### src/rtl/mtm_alu_pkg.sv
// Shared constants and types for the ALU serial input path.
//  - opcode encodings accepted by the ALU core
//  - packet type bit values carried in the second bit of every frame
//  - bit positions inside the 3-bit error flag vector
//  - CRC4 generator (x^4 + x + 1, leading term implicit)
//  - receiver FSM state encoding
package mtm_alu_pkg;

    localparam int DATA_PKTS_DEF = 8;

    localparam logic [2:0] OP_AND = 3'b000;
    localparam logic [2:0] OP_OR  = 3'b001;
    localparam logic [2:0] OP_ADD = 3'b100;
    localparam logic [2:0] OP_SUB = 3'b101;

    localparam logic PKT_DATA = 1'b0;
    localparam logic PKT_CMD  = 1'b1;

    localparam int ERR_DATA = 2;
    localparam int ERR_CRC  = 1;
    localparam int ERR_OP   = 0;

    localparam logic [3:0] CRC4_POLY  = 4'b0011;
    localparam int         CRC4_MSG_W = 68;

    typedef enum logic [2:0] {
        ST_IDLE   = 3'd0,
        ST_TYPE   = 3'd1,
        ST_BITS   = 3'd2,
        ST_STOP   = 3'd3,
        ST_REPORT = 3'd4,
        ST_RESYNC = 3'd5
    } state_e;

    function automatic logic op_is_legal(input logic [2:0] op);
        case (op)
            OP_AND, OP_OR, OP_ADD, OP_SUB: return 1'b1;
            default:                       return 1'b0;
        endcase
    endfunction

endpackage

### src/rtl/mtm_alu_crc4.sv
// Combinational CRC4 over a 68-bit message, MSB first, register initialised
// to zero, generator x^4 + x + 1.
// Ports:
//  data_i  in  68  message bits, data_i[67] is processed first
//  crc_o   out 4   resulting CRC remainder
module mtm_alu_crc4
    import mtm_alu_pkg::*;
(
    input  logic [CRC4_MSG_W-1:0] data_i,
    output logic [3:0]            crc_o
);

    logic [3:0] crc_v;
    logic       fb_v;

    // Bit-serial LFSR unrolled over the whole message.
    always_comb begin
        crc_v = 4'b0000;
        fb_v  = 1'b0;
        for (int i = CRC4_MSG_W - 1; i >= 0; i--) begin
            fb_v  = crc_v[3] ^ data_i[i];
            crc_v = {crc_v[2:0], 1'b0} ^ (fb_v ? CRC4_POLY : 4'b0000);
        end
    end

    assign crc_o = crc_v;

endmodule

### src/rtl/mtm_alu_deserializer.sv
// Serial receiver in front of the ALU core. Assembles 8 DATA packets
// (B bytes MSB first, then A bytes) and one CMD packet {0,OP,CRC}, checks
// framing, packet count, CRC and opcode, then presents the operands with a
// one-cycle strobe or reports the rejection with a one-cycle error strobe.
// Ports:
//  clk        in   1   clock, all logic on rising edge
//  rst        in   1   synchronous reset, active high
//  sin        in   1   serial input, idle high, one bit per clock
//  A, B       out  32  operands, held until the next good transaction
//  OP         out  3   opcode, held until the next good transaction
//  out_valid  out  1   one-cycle pulse for an accepted transaction
//  err_valid  out  1   one-cycle pulse for a rejected transaction
//  err_flags  out  3   {ERR_DATA, ERR_CRC, ERR_OP}, held until next err_valid
module mtm_alu_deserializer
    import mtm_alu_pkg::*;
#(
    parameter int DATA_PKTS = DATA_PKTS_DEF
) (
    input  logic        clk,
    input  logic        rst,
    input  logic        sin,
    output logic [31:0] A,
    output logic [31:0] B,
    output logic [2:0]  OP,
    output logic        out_valid,
    output logic        err_valid,
    output logic [2:0]  err_flags
);

    localparam logic [3:0] PKTS_FULL = 4'(DATA_PKTS);

    state_e      state_q, state_d;
    logic [2:0]  bit_cnt_q, bit_cnt_d;
    logic [3:0]  byte_cnt_q, byte_cnt_d;
    logic [7:0]  byte_sr_q, byte_sr_d;
    logic        type_q, type_d;
    logic [63:0] opnd_sr_q, opnd_sr_d;   // {B, A} once all DATA bytes are in
    logic [6:0]  cmd_q, cmd_d;           // {OP, CRC}; CMD bit 7 carries nothing
    logic        err_data_q, err_data_d;
    logic [31:0] a_q, a_d, b_q, b_d;
    logic [2:0]  op_q, op_d;
    logic        out_valid_q, out_valid_d;
    logic        err_valid_q, err_valid_d;
    logic [2:0]  err_flags_q, err_flags_d;

    logic [3:0]  crc_calc;
    logic        crc_ok;
    logic        op_ok;

    mtm_alu_crc4 u_crc (
        .data_i ({opnd_sr_q, 1'b1, cmd_q[6:4]}),
        .crc_o  (crc_calc)
    );

    assign crc_ok = (crc_calc == cmd_q[3:0]);
    assign op_ok  = op_is_legal(cmd_q[6:4]);

    always_comb begin
        state_d     = state_q;
        bit_cnt_d   = bit_cnt_q;
        byte_cnt_d  = byte_cnt_q;
        byte_sr_d   = byte_sr_q;
        type_d      = type_q;
        opnd_sr_d   = opnd_sr_q;
        cmd_d       = cmd_q;
        err_data_d  = err_data_q;
        a_d         = a_q;
        b_d         = b_q;
        op_d        = op_q;
        out_valid_d = 1'b0;
        err_valid_d = 1'b0;
        err_flags_d = err_flags_q;

        case (state_q)
            ST_IDLE: begin
                if (!sin) state_d = ST_TYPE;
            end
            ST_TYPE: begin
                type_d    = sin;
                bit_cnt_d = 3'd0;
                state_d   = ST_BITS;
            end
            ST_BITS: begin
                byte_sr_d = {byte_sr_q[6:0], sin};
                bit_cnt_d = bit_cnt_q + 3'd1;
                if (bit_cnt_q == 3'd7) state_d = ST_STOP;
            end
            ST_STOP: begin
                if (!sin) begin
                    err_data_d = 1'b1;
                    state_d    = ST_REPORT;
                end else if (type_q == PKT_DATA) begin
                    if (byte_cnt_q == PKTS_FULL) begin
                        // Surplus DATA packet: abort rather than let the counter wrap.
                        err_data_d = 1'b1;
                        state_d    = ST_REPORT;
                    end else begin
                        opnd_sr_d  = {opnd_sr_q[55:0], byte_sr_q};
                        byte_cnt_d = byte_cnt_q + 4'd1;
                        state_d    = ST_IDLE;
                    end
                end else begin
                    if (byte_cnt_q != PKTS_FULL) begin
                        err_data_d = 1'b1;
                    end else begin
                        cmd_d      = byte_sr_q[6:0];
                        err_data_d = 1'b0;
                    end
                    state_d = ST_REPORT;
                end
            end
            ST_REPORT: begin
                byte_cnt_d  = 4'd0;
                err_flags_d = 3'b000;
                if (err_data_q) begin
                    err_flags_d[ERR_DATA] = 1'b1;
                end else if (!crc_ok) begin
                    err_flags_d[ERR_CRC] = 1'b1;
                end else if (!op_ok) begin
                    err_flags_d[ERR_OP] = 1'b1;
                end
                if (err_data_q || !crc_ok || !op_ok) begin
                    err_valid_d = 1'b1;
                    state_d     = ST_RESYNC;
                end else begin
                    // Keep the previously reported flags on success.
                    err_flags_d = err_flags_q;
                    out_valid_d = 1'b1;
                    b_d         = opnd_sr_q[63:32];
                    a_d         = opnd_sr_q[31:0];
                    op_d        = cmd_q[6:4];
                    state_d     = ST_IDLE;
                end
            end
            ST_RESYNC: begin
                // A rejected frame may leave us mid-stream; wait for idle-high
                // so a payload 0 is not mistaken for a start bit.
                if (sin) state_d = ST_IDLE;
            end
            default: state_d = ST_IDLE;
        endcase
    end

    always_ff @(posedge clk) begin
        if (rst) begin
            state_q     <= ST_IDLE;
            bit_cnt_q   <= '0;
            byte_cnt_q  <= '0;
            byte_sr_q   <= '0;
            type_q      <= 1'b0;
            opnd_sr_q   <= '0;
            cmd_q       <= '0;
            err_data_q  <= 1'b0;
            a_q         <= '0;
            b_q         <= '0;
            op_q        <= '0;
            out_valid_q <= 1'b0;
            err_valid_q <= 1'b0;
            err_flags_q <= '0;
        end else begin
            state_q     <= state_d;
            bit_cnt_q   <= bit_cnt_d;
            byte_cnt_q  <= byte_cnt_d;
            byte_sr_q   <= byte_sr_d;
            type_q      <= type_d;
            opnd_sr_q   <= opnd_sr_d;
            cmd_q       <= cmd_d;
            err_data_q  <= err_data_d;
            a_q         <= a_d;
            b_q         <= b_d;
            op_q        <= op_d;
            out_valid_q <= out_valid_d;
            err_valid_q <= err_valid_d;
            err_flags_q <= err_flags_d;
        end
    end

    assign A         = a_q;
    assign B         = b_q;
    assign OP        = op_q;
    assign out_valid = out_valid_q;
    assign err_valid = err_valid_q;
    assign err_flags = err_flags_q;

endmodule
### config.mk
export PLATFORM = asap7
export DESIGN_NAME = mtm_alu_deserializer
export DESIGN_NICKNAME = d
export VERILOG_FILES = /design/src/rtl/mtm_alu_pkg.sv /design/src/rtl/mtm_alu_crc4.sv /design/src/rtl/mtm_alu_deserializer.sv
export SDC_FILE = /design/constraint.sdc
export NUM_CORES = 1
export LEC_CHECK = 0
export BUFFER_PORTS_ARGS = -buffer_cell BUFx3_ASAP7_75t_R
export CAP_MARGIN = 20
export CORE_MARGIN = 2
export CORE_UTILIZATION = 46
export CORNER = WC
export CTS_CLUSTER_DIAMETER = 25
export DETAILED_ROUTE_END_ITERATION = 10
export PLACE_DENSITY = 0.7
export SLEW_MARGIN = 25
export SYNTH_ARGS = -nofsm -noshare
export SYNTH_HDL_FRONTEND = slang
export SYNTH_SLANG_ARGS = --single-unit
### constraint.sdc
# times in ps, capacitances in fF
create_clock -name clk -period 1370 [get_ports clk]
set_clock_uncertainty 5 [all_clocks]
set_input_delay 205.5 -clock clk [delete_from_list [all_inputs] [get_ports clk]]
set_output_delay 205.5 -clock clk [all_outputs]
set_load 1 [all_outputs]
-- After elaboration in Yosys (flattened, before gate mapping)
Index checks and enable logic that the tools add are counted.
W data, S select, Z words.
- register bits after elaboration: 163
- input port bits: 3
- output and inout bits: 72
- logic and storage cells: 283
- equal/unequal tests: 19
- add/sub/neg operators: 2
- bitwise operators: 138
- reductions and logical operators: 17
- muxes and demuxes: 93
- operator list (cell ; count):
    $xor A4 B4 Y4 ; 67
    $mux W2 ; 69
    $xor A1 B1 Y1 ; 65
    $mux W3 ; 7
    $pmux W3 S6 ; 1
    $eq A3 B3 Y1 const B ; 5
    $mux W4 ; 3
    $ne A2 B2 Y1 const B ; 6
    $reduce_and A4 Y1 ; 3
    $mux W1 ; 11
    $pmux W4 S2 ; 1
    $eq A3 B1 Y1 const B ; 2
    $eq A3 B2 Y1 const B ; 2
    $logic_not A3 Y1 ; 2
    $pmux W3 S2 ; 1
    $reduce_and A2 Y1 ; 3
    $not A1 Y1 ; 5
    $add A4 B1 Y4 const B ; 1
    $eq A4 B4 Y1 ; 1
    $eq A4 B4 Y1 const B ; 1
    $ne A4 B4 Y1 const B ; 1
    $reduce_bool A2 Y1 ; 2
    $reduce_or A4 Y1 ; 1
    $add A3 B1 Y3 const B ; 1
    other kinds (6) ; 8

-- Longest topological paths before layout
Gate-level depths: netlist of run 1.
- depth after elaboration: 206
- gate-level depth with buffers: 22
- mapped depth without buffers: 20

-- Cells and area by module
Synthesis of run 1 repeated with hierarchy kept, for this count alone.
- cells, all modules: 935
- area, all modules: 134.223 um^2
- modules (own cells, without submodules) (module ; cells an instance ; seq. area each (um^2) ; instances ; area an instance (um^2)):
    mtm_alu_deserializer ; 779 ; 47.531 ; 1 ; 108.738
    mtm_alu_crc4 ; 156 ; 0.000 ; 1 ; 25.486

-- Least setup slack after synthesis of run 1
No wires, ideal clock.
- path kind: flip-flop to flip-flop
- start point: register opnd_sr_q[61]
- end point: register a_q[10] (netlist: A[10])
- cell stages (with the launch flop): 23
- arrival: 1184.4 ps
- path slack: 152.5 ps
- period minus slack after synthesis: 1217.5 ps
- path buffers: 2
- cell sequence: DFFHQNx1 XOR2x2 XNOR2x1 XNOR2x2 XNOR2x2 XNOR2x2 XOR2x2 XNOR2x1 XNOR2x1 XNOR2x2 XOR2x1 XNOR2x1 XOR2x2 XNOR2x2 XNOR2x2 XNOR2x1 XNOR2x2 AND3x1 OA211x2 OAI21x1 BUFx3 BUFx4f AO21x2
- longest elaborated chain between the ends: 116
- elaborated cells between the ends (all ways): 197
- ends and longest elaborated chain (item ; RTL line ; source):
    start: declaration ; mtm_alu_deserializer.sv:37 ; logic [63:0] opnd_sr_q, opnd_sr_d;
    start signal: assignment ; mtm_alu_deserializer.sv:166 ; opnd_sr_q <= opnd_sr_d;
    $xor A1 B1 Y1 (*) ; mtm_alu_crc4.sv:21 ; fb_v = crc_v[3] ^ data_i[i];
    $mux W2 (*) ; mtm_alu_crc4.sv:22 ; crc_v = {crc_v[2:0], 1'b0} ^ (fb_v ? CRC4_POLY : 4'b0000);
    $xor A4 B4 Y4 (*) (3 in series) ; mtm_alu_crc4.sv:22 ;
    $xor A1 B1 Y1 / $xor A4 B4 Y4 (equally long branches) ; mtm_alu_crc4.sv:21, mtm_alu_crc4.sv:22 ;
    $mux W2 / $xor A1 B1 Y1 (equally long branches) ; mtm_alu_crc4.sv:22, mtm_alu_crc4.sv:21 ;
    $xor A4 B4 Y4 (*) (3 in series) ; mtm_alu_crc4.sv:22 ;
    $xor A1 B1 Y1 / $xor A4 B4 Y4 (equally long branches) ; mtm_alu_crc4.sv:21, mtm_alu_crc4.sv:22 ;
    $mux W2 / $xor A1 B1 Y1 (equally long branches) ; mtm_alu_crc4.sv:22, mtm_alu_crc4.sv:21 ;
    (+95 left out) ; -- ;
    $xor A1 B1 Y1 (tied with other cells) ; mtm_alu_crc4.sv:21 ;
    $mux W2 / $xor A4 B4 Y4 (equally long branches) ; mtm_alu_crc4.sv:22 ;
    $xor A4 B4 Y4 (*) ; mtm_alu_crc4.sv:22 ;
    $eq A4 B4 Y1 (*) ; mtm_alu_deserializer.sv:55 ; assign crc_ok = (crc_calc == cmd_q[3:0]);
    $logic_not A1 Y1 (*) ; mtm_alu_deserializer.sv:122 ; if (err_data_q || !crc_ok || !op_ok) begin
    $logic_or A1 B1 Y1 (*) (2 in series) ; mtm_alu_deserializer.sv:122 ;
    $not A1 Y1 (no line) (*) ; -- ;
    $reduce_and A2 Y1 (no line) (*) ; -- ;
    end signal: assignment ; mtm_alu_deserializer.sv:154 ; a_q <= '0;
    end signal: assignment ; mtm_alu_deserializer.sv:169 ; a_q <= a_d;
    end: declaration ; mtm_alu_deserializer.sv:40 ; logic [31:0] a_q, a_d, b_q, b_d;
Mark *: on every way between the ends. The rest lies on a longest branch, timed or not.
A chain may end at the register's enable or synchronous reset.

-- Worst setup path after layout of run 1
- start point: register opnd_sr_q[61]
- end point: register b_q[16] (netlist: B[16])
- longest elaborated chain between the ends: 116
- elaborated cells between the ends (all ways): 197
- ends and longest elaborated chain (item ; RTL line ; source):
    $xor A1 B1 Y1 (*) ; mtm_alu_crc4.sv:21 ;
    $mux W2 (*) ; mtm_alu_crc4.sv:22 ;
    $xor A4 B4 Y4 (*) (3 in series) ; mtm_alu_crc4.sv:22 ;
    $xor A1 B1 Y1 / $xor A4 B4 Y4 (equally long branches) ; mtm_alu_crc4.sv:21, mtm_alu_crc4.sv:22 ;
    $mux W2 / $xor A1 B1 Y1 (equally long branches) ; mtm_alu_crc4.sv:22, mtm_alu_crc4.sv:21 ;
    $xor A4 B4 Y4 (*) (3 in series) ; mtm_alu_crc4.sv:22 ;
    $xor A1 B1 Y1 / $xor A4 B4 Y4 (equally long branches) ; mtm_alu_crc4.sv:21, mtm_alu_crc4.sv:22 ;
    $mux W2 / $xor A1 B1 Y1 (equally long branches) ; mtm_alu_crc4.sv:22, mtm_alu_crc4.sv:21 ;
    (+95 left out) ; -- ;
    $xor A1 B1 Y1 (tied with other cells) ; mtm_alu_crc4.sv:21 ;
    $mux W2 / $xor A4 B4 Y4 (equally long branches) ; mtm_alu_crc4.sv:22 ;
    $xor A4 B4 Y4 (*) ; mtm_alu_crc4.sv:22 ;
    $eq A4 B4 Y1 (*) ; mtm_alu_deserializer.sv:55 ;
    $logic_not A1 Y1 (*) ; mtm_alu_deserializer.sv:122 ;
    $logic_or A1 B1 Y1 (*) (2 in series) ; mtm_alu_deserializer.sv:122 ;
    $not A1 Y1 (no line) (*) ; -- ;
    $reduce_and A2 Y1 (no line) (*) ; -- ;
    end signal: assignment ; mtm_alu_deserializer.sv:155 ; b_q <= '0;
    end signal: assignment ; mtm_alu_deserializer.sv:170 ; b_q <= b_d;
    end: declaration ; mtm_alu_deserializer.sv:40 ;
Marked as above.

==> results of run 1 <==
-- path summary, 6_finish.rpt --
path,start,endpoint,slack [ps],depth (start not counted)
max,opnd_sr_q[61],B[16],59,21
min,OP[1],OP[1],88,2
max reg2reg,opnd_sr_q[61],B[16],59,21
min reg2reg,OP[1],OP[1],88,2
-- worst max-delay path, stage by stage, from the launching register on --
cell      delay (ps)
DFFHQNx1         105
XOR2x2            73
XNOR2x1           50
XNOR2x2           83
XOR2x2            60
XNOR2x1           33
XNOR2x2           71
XNOR2x1           45
XNOR2x1           38
XNOR2x2           64
XNOR2x2           63
XOR2x2            51
XNOR2x1           47
XNOR2x2           78
XNOR2x1           38
XNOR2x1           43
XOR2x1            48
AND3x1            36
OA211x2           87
OAI21x1           27
BUFx6f            67
AO21x1            46
-- per-stage QoR --
| stage | hold slack (ps) | setup slack (ps) | instance area, um2 | std cells | utilization |
|---|---|---|---|---|---|
| 3_3_place_gp | 84.54 | 78.75 | 143.0 | 1182 | 0.4701 |
| 6_report | 87.65 | 58.55 | 149.6 | 1216 | 0.4919 |
| 5_1_grt | 93.27 | 15.20 | 149.6 | 1216 | 0.4919 |
| 4_1_cts | 89.27 | 53.48 | 149.6 | 1216 | 0.4919 |
| 2_1_floorplan | 86.19 | 152.5 | 143.4 | 1118 | - |
| 3_5_place_dp | 88.84 | 59.70 | 143.5 | 1184 | 0.4718 |
-- cells by family (layout without fill, tap and decap cells) --
kind of cell | Yosys count | in the layout
XOR/XNOR | 172 | 172
AND/OR/NAND/NOR | 264 | 264
flip-flops | 163 | 163
buffers and inverters | 280 | 250
AO/OA/AOI/OAI | 239 | 239
-- state kept, by name, summed over array words and instances (netlist names) --
name	cells
byte_sr_q	8
A	32
err_data_q	1
B	32
out_valid	1
err_flags	3
opnd_sr_q	64
byte_cnt_q	4
bit_cnt_q	3
OP	3
err_valid	1
cmd_q	7
type_q	1
state_q	3
-- cell type report --
type,count,area [um2]
Tap cell,128,3.732
Timing Repair Buffer,90,8.529
Multi-Input combinational cell,675,78.11
Fill cell,1530,154.5
Inverter,128,5.628
Clock inverter,6,0.5686
Sequential cell,163,47.53
Clock buffer,26,5.555
-- layer usage --
layer	global-route usage	wire length (um)	vias to the layer above
M4	0.01991	188	65
M2	0.1588	1087	4531
M7	0	0	-
M6	0	0	0
M3	0.1211	1128	331
M1	-	-	3359
M5	0.01366	54	0
-- Yosys cell counts --
cell | number | area share
AND4x1 | 2 | 0.0014
OAI21x1 | 3 | 0.0024
OR2x2 | 4 | 0.0024
BUFx12f | 5 | 0.0091
XOR2x2 | 21 | 0.023
BUFx3 | 2 | 0.0012
XNOR2x2 | 106 | 0.12
AO21x1 | 33 | 0.020
XNOR2x1 | 39 | 0.048
NAND2x1 | 85 | 0.052
AND3x1 | 17 | 0.010
DFFHQNx1 | 163 | 0.33
XOR2x1 | 6 | 0.0073
BUFx2 | 142 | 0.072
INVx1 | 128 | 0.039
AO21x2 | 40 | 0.028
NOR2x1 | 137 | 0.084
AND3x2 | 1 | 0.00071
BUFx4f | 3 | 0.0024
OR4x1 | 4 | 0.0028
AND2x2 | 6 | 0.0037
AO221x1 | 1 | 0.0010
AOI211x1 | 2 | 0.0024
NOR3x1 | 3 | 0.0034
OA21x2 | 6 | 0.0043
OA211x2 | 151 | 0.12
AO32x1 | 1 | 0.00081
OR3x1 | 5 | 0.0030
AOI22x1 | 2 | 0.0020
==> impl_metrics.toml, run 1 <==
[synth]
ys_seq_area_frac = 0.3314
yosys.area_share.simple = 0.1633
synth_area_um2 = 143.4
ys_types = 29
synth_fp_nets = 1121
synth_comb_area_leader = "XOR/XNOR gates"
ys_ff_latch = 163
synth_xor_area_frac = 0.1969
ys_warn_count = 1
synth-adder-area-share = 0
synth_compound_area_frac = 0.1844
synth.avg_cell_area_um2 = 0.1283
syn_inst = 1118

[detailed_routing]
num_vias = 8286
dr.pass1.iters = 4
wirelength_um = 2459
postRouteAntennaNets = 0
routed_via_density = 6.814
drc = 0
drt_iter0_markers = 261
post_drt_wl_per_cell_um = 2.022

[layout]
final_nets = 1078
final_layout_size_suffix_gt1_frac = 0.4210
layout_commonest_cell = "DFFHQNx1"
num_antenna_cells = 0
layout_common_cells = "DFFHQNx1 (163), OA211x2 (151), NOR2x1 (137), INVx1 (127), XNOR2x2 (106)"
area_growth_pct = 4.341

[setup_path]
path_max_fanout = 67
cp_data_required_time_ps = 1466
worstSetupStartpointType = "flop"
arrival_ps = 1408
end_kind = "flop"
crit_type = "flop to flop"

[cts]
holdBufCountCts = 0
root_buffer = "BUFx4"
numCtsBuffers = 17
clk_pin_slew_worst_paths_ps = 24
cts-htree-levels = 4
cts-resized-gates = 0
clock-sinks = 163
post-cts-setup-buffers = 0
cts_buffer_depth = 2
cts_tree = "done"
insertion_delay_ps = 126

[sta]
drv_slew = 0
maxSlewHeadroom = 0.3435
fmax_ghz = 0.7625
rsz0062_at_grt = "false"
hold_viol = 0
setup_tns_ps = 0
tightest_slew_ps = 210.1
post-route-period-util = 0.9573
fin_crit_ps = 1311
final-setup-viol-count = 0

[global_routing]
grt_max_degree = 68
grt-ovfl-total = 0
grtUsageTotal = 0.06438
grt_pass1_wl_um = 3944
grt_pass1_vias = 7705

[floorplanning]
die_w_um = 21.66
ioPinCount = 75
dieArea_um2 = 469.0
die_y_um = 21.66
start_util = 0.4715
fp-row-count = 64
core_area_um2 = 304.2

[placed_design]
dpl.hpwl_um = 1773
gp_congestion = 0.5555
io_buffers = 74

[min_path]
holdCritPathClass = "flop to flop"

[run]
maxCapViolations = 0

[status]
status = "finished, final reports clean"
Power of run 1 is left out: the tool's default activity adds up to more than one toggle a clock period on the data nets, which glitch-free logic cannot reach.
==> inputs of run 2 (changes only) <==
==> constraint.sdc (replaced) <==
# times in ps, capacitances in fF
create_clock -name clk -period 1380 [get_ports clk]
set_clock_uncertainty 5 [all_clocks]
set_input_delay 207 -clock clk [delete_from_list [all_inputs] [get_ports clk]]
set_output_delay 207 -clock clk [all_outputs]
set_load 1 [all_outputs]
==> run 2 against run 1 <==
  * Die area did not move
  * Fmax decreased by 1.3%
  * Hold slack worse by 0.85 ps
  * Design area barely moved
  * Largest cell class unchanged
  * Flip-flop and latch count unchanged
  * Sequential share of layout area barely moved
  * Critical path type unchanged
  * Via count rose by 0.58%
  * Critical path depth grew 1
  * First-iteration DRC count down 12%
  * Utilization about the same
  * Critical endpoint is now A[29]
  * Highest routed layer unchanged
==> impl_metrics.toml, run 2 (synthesis gave the netlist of run 1 again) <==
[status]
status = "finished, final reports clean"

[cts]
insertion_delay_ps = 126
numCtsBuffers = 17
cts_tree = "done"
cts_buffer_depth = 2
clock-sinks = 163
cts-htree-levels = 4
root_buffer = "BUFx4"
clk_pin_slew_worst_paths_ps = 23

[layout]
layout_commonest_cell = "DFFHQNx1"
top_register = "opnd_sr_q"
final_layout_size_suffix_gt1_frac = 0.4231
largest_reg_flops = 64
final_nets = 1082
fillers = 1505
num_antenna_cells = 0
multi_input_area_um2 = 78.11
regArea_um2 = 47.53
area_growth_pct = 4.280
layout_common_cells = "DFFHQNx1 (163), OA211x2 (151), NOR2x1 (137), INVx1 (127), XNOR2x2 (106)"

[setup_path]
crit_path_max_incr_delay_ps = 104
path_cells = "XOR2x2 > XNOR2x1 > XNOR2x2 > XOR2x2 > XNOR2x1 > XNOR2x2 > XNOR2x1 > XNOR2x1 > XNOR2x2 > XNOR2x2 > XOR2x2 > XNOR2x1 > XNOR2x2 > XNOR2x1 > XNOR2x1 > XNOR2x2 > AND3x1 > OA211x2 > OAI21x1 > BUFx6f > BUFx3 > AO21x2"
path_max_fanout = 26
crit_type = "flop to flop"
worst_path_max_delay_cell = "DFFHQNx1"
end_kind = "flop"
cp_data_required_time_ps = 1492
worstSetupStartpointType = "flop"
cp.buffers_inverters = 2
cpMostUsedCell = "XNOR2x1"
cp_top_family = "XOR/XNOR gates"
arrival_ps = 1441

[detailed_routing]
m2Wirelength_um = 1100
wirelength_um = 2459
drc = 0
m4_length_um = 178
drt_iter0_markers = 230
num_vias = 8334
dr.max_layer_used = "M5"
routed_via_density = 6.831
wl_m3_um = 1137
dr.pass1.iters = 4
post_drt_wl_per_cell_um = 2.016
postRouteAntennaNets = 0

[sta]
post-route-period-util = 0.9632
fmax_ghz = 0.7523
rsz0062_at_grt = "false"
maxSlewHeadroom = 0.2680
hold_viol = 0
fin_crit_ps = 1329
drv_slew = 0
final-setup-viol-count = 0
setup_tns_ps = 0
tightest_slew_ps = 234.2

[global_routing]
grt-ovfl-total = 0
grtUsageTotal = 0.06408
grt_pass1_wl_um = 3901
grt_max_degree = 66
grt_pass1_vias = 7579

[placed_design]
dpl.hpwl_um = 1772
gp_congestion = 0.5485
io_buffers = 74

[floorplanning]
ioPinCount = 75
core_area_um2 = 304.2
start_util = 0.4715
fp-row-count = 64
die_y_um = 21.66
dieArea_um2 = 469.0
die_w_um = 21.66

[run]
maxCapViolations = 0

[min_path]
holdCritPathClass = "flop to flop"
-- run 2: timing repair --
item	4_1_cts	5_1_grt
gates resized for setup	0	0
setup buffers	0	1
setup endpoints to repair	0	43
hold buffers	0	0
-- run 2: area by class of cell --
class | instances | share of cell area
Clock buffer | 27 | 0.03275
Clock inverter | 5 | 0.002827
Inverter | 128 | 0.03763
Multi-Input combinational cell | 675 | 0.5222
Sequential cell | 163 | 0.3178
Tap cell | 128 | 0.02496
Timing Repair Buffer | 94 | 0.06181
-- run 2: stage by stage --
stage / hold WS, ps / worst slack, ps / std cells / area [um2] / util
2_1_floorplan: 86.19 / 162.5 / 1118 / 143.4 / -
3_3_place_gp: 86.00 / 65.37 / 1181 / 142.9 / 0.4697
3_5_place_dp: 86.95 / 49.76 / 1181 / 142.9 / 0.4697
4_1_cts: 87.15 / 34.68 / 1213 / 148.2 / 0.4872
5_1_grt: 92.23 / 6.012 / 1220 / 149.6 / 0.4917
6_report: 86.80 / 50.83 / 1220 / 149.6 / 0.4917
-- run 2: path summary, 6_finish.rpt --
check	depth (start not counted)	end	from	slack, ps
setup / recovery	22	A[29]	opnd_sr_q[61]	51
hold / removal	2	OP[1]	OP[1]	87
setup reg to reg	22	A[29]	opnd_sr_q[61]	51
hold reg to reg	2	OP[1]	OP[1]	87
-- run 2: worst reg2reg max path, stage by stage, from the launching register on --
cell,delay (ps)
DFFHQNx1,104
XOR2x2,74
XNOR2x1,51
XNOR2x2,84
XOR2x2,61
XNOR2x1,33
XNOR2x2,71
XNOR2x1,45
XNOR2x1,36
XNOR2x2,62
XNOR2x2,64
XOR2x2,51
XNOR2x1,48
XNOR2x2,79
XNOR2x1,38
XNOR2x1,39
XNOR2x2,52
AND3x1,41
OA211x2,89
OAI21x1,42
BUFx6f,40
BUFx3,54
AO21x2,58
-- run 2: per-layer routing --
metal,up-vias,global-route usage
M7,-,0
M6,0,0
M5,0,0.01305
M4,56,0.01890
M3,356,0.1193
M2,4556,0.1606
M1,3366,-
Power of run 2 is left out for the same reason.
==> inputs of run 3 (changes only) <==
==> constraint.sdc (replaced) <==
# times in ps, capacitances in fF
create_clock -name clk -period 1280 [get_ports clk]
set_clock_uncertainty 5 [all_clocks]
set_input_delay 192 -clock clk [delete_from_list [all_inputs] [get_ports clk]]
set_output_delay 192 -clock clk [all_outputs]
set_load 1 [all_outputs]
==> run 3 against run 2 <==
  * Final cell count up 0.49%
  * Clock-buffer cell count down 1
  * First-iteration DRC count up 3.0%
  * Flip-flop and latch count unchanged
  * Setup slack worse by 46 ps
  * Fmax up 4.2%
  * Via count up 1.4%
  * Design area up 0.72%
  * Routed wire length up 1.7%
  * Utilization up 0.35 points
  * Hold slack worse by 0.32 ps
  * Global-route usage up 0.097 points
  * Largest cell class unchanged
==> impl_metrics.toml, run 3 (synthesis gave the netlist of run 1 again) <==
[detailed_routing]
drt_iter0_markers = 237
routed_via_density = 6.896
drc = 0
wirelength_um = 2500
dr.pass1.iters = 4
post_drt_wl_per_cell_um = 2.039
num_vias = 8454
postRouteAntennaNets = 0
m4_length_um = 193
m2Wirelength_um = 1095
wl_m3_um = 1166

[sta]
fmax_ghz = 0.7843
tightest_slew_ps = 205.2
fin_crit_ps = 1275
drv_slew = 0
post-route-period-util = 0.9962
setup_tns_ps = 0
hold_viol = 0
maxSlewHeadroom = 0.3587
rsz0062_at_grt = "true"
final-setup-viol-count = 0

[cts]
clock-sinks = 163
cts-htree-levels = 4
numCtsBuffers = 17
cts_buffer_depth = 2
cts_tree = "done"
root_buffer = "BUFx4"
clk_pin_slew_worst_paths_ps = 24
insertion_delay_ps = 126

[setup_path]
r2r_end = "A[0]"
rrSetupSlack_ps = 5
crit_type = "flop to flop"
reg2reg_depth = 22
worstSetupStartpointType = "flop"
end_kind = "flop"
cp_data_required_time_ps = 1393
arrival_ps = 1388
crit_start = "opnd_sr_q[61]"
rr_startpoint = "opnd_sr_q[61]"
path_max_fanout = 70

[global_routing]
grtUsageTotal = 0.06505
grt_pass1_wl_um = 3956
grt_pass1_vias = 7638
grt-ovfl-total = 0
grt_max_degree = 71

[run]
maxCapViolations = 0

[floorplanning]
dieArea_um2 = 469.0
die_y_um = 21.66
fp-row-count = 64
die_w_um = 21.66
core_area_um2 = 304.2
ioPinCount = 75
start_util = 0.4715

[min_path]
worstHoldPathCells = 2
holdCritPathClass = "flop to flop"
hp-start = "OP[1]"
hold_end = "OP[1]"

[placed_design]
gp_congestion = 0.5554
place_area_um2 = 143.5
dp_cells = 1188
dpl.hpwl_um = 1777
io_buffers = 74

[layout]
design_area_um2 = 150.6
num_antenna_cells = 0
utilization = 0.4952
layout_commonest_cell = "DFFHQNx1"
largest_reg_flops = 64
final_nets = 1088
top_register = "opnd_sr_q"
layout_common_cells = "DFFHQNx1 (163), OA211x2 (151), NOR2x1 (137), INVx1 (127), XNOR2x2 (106)"
layout.cells.non_filler = 1226
final_layout_size_suffix_gt1_frac = 0.4262
area_growth_pct = 5.033

[status]
status = "finished, final reports clean"
-- run 3: cell type report --
type / count / area, um2
inverter: 128 / 5.628
fill: 1503 / 153.6
sequential: 163 / 47.53
clock inverter: 6 / 0.5395
tap: 128 / 3.732
multi-input combinational: 675 / 78.11
clock buffer: 26 / 5.745
timing repair buffer: 100 / 9.360
-- run 3: worst max path at each step --
| stage | endpoint | slack, ps | depth (start not counted) |
|---|---|---|---|
| after floorplan | A[10] | 63 | 22 |
| after global placement | B[27] | 20 | 21 |
| after detailed placement | out_valid | 4 | 21 |
| after CTS | out_valid | 0.3 | 21 |
| after global routing | out_valid | -1 | 22 |
| final | A[0] | 5 | 22 |
-- run 3: per-stage QoR --
stage | hold WS [ps] | setup slack, ps
2_1_floorplan | 86.19 | 62.53
3_3_place_gp | 84.37 | 19.76
3_5_place_dp | 85.73 | 4.448
4_1_cts | 86.13 | 0.2620
5_1_grt | 90.63 | -1.198
6_report | 86.48 | 4.913
-- run 3: routing by layer --
layer | track usage | vias up
M1 | - | 3384
M2 | 0.1612 | 4688
M3 | 0.1219 | 325
M4 | 0.02058 | 55
M5 | 0.01288 | 2
M6 | 0 | 0
M7 | 0 | -
-- run 3: critical path, cell delays in order (launching register included) --
cell and delay, ps:
DFFHQNx1 85, BUFx2 45, XNOR2x2 48, XNOR2x1 36, XNOR2x2 74, XOR2x2 61
XNOR2x1 33, XNOR2x2 72, XNOR2x1 45, XNOR2x1 36, XNOR2x2 63, XNOR2x2 63
XOR2x2 51, XNOR2x1 49, XNOR2x2 79, XNOR2x1 38, XNOR2x1 39, XNOR2x2 50
XNOR2x1 37, NOR3x1 33, BUFx10 52, OA211x2 86, AO21x2 40
-- run 3: timing repair --
action | 4_1_cts | 5_1_grt
resized for setup | 0 | 12
setup buffers | 0 | 4
hold buffers | 0 | 0
setup endpoints to repair | 0 | 71
Power of run 3 is left out for the same reason.
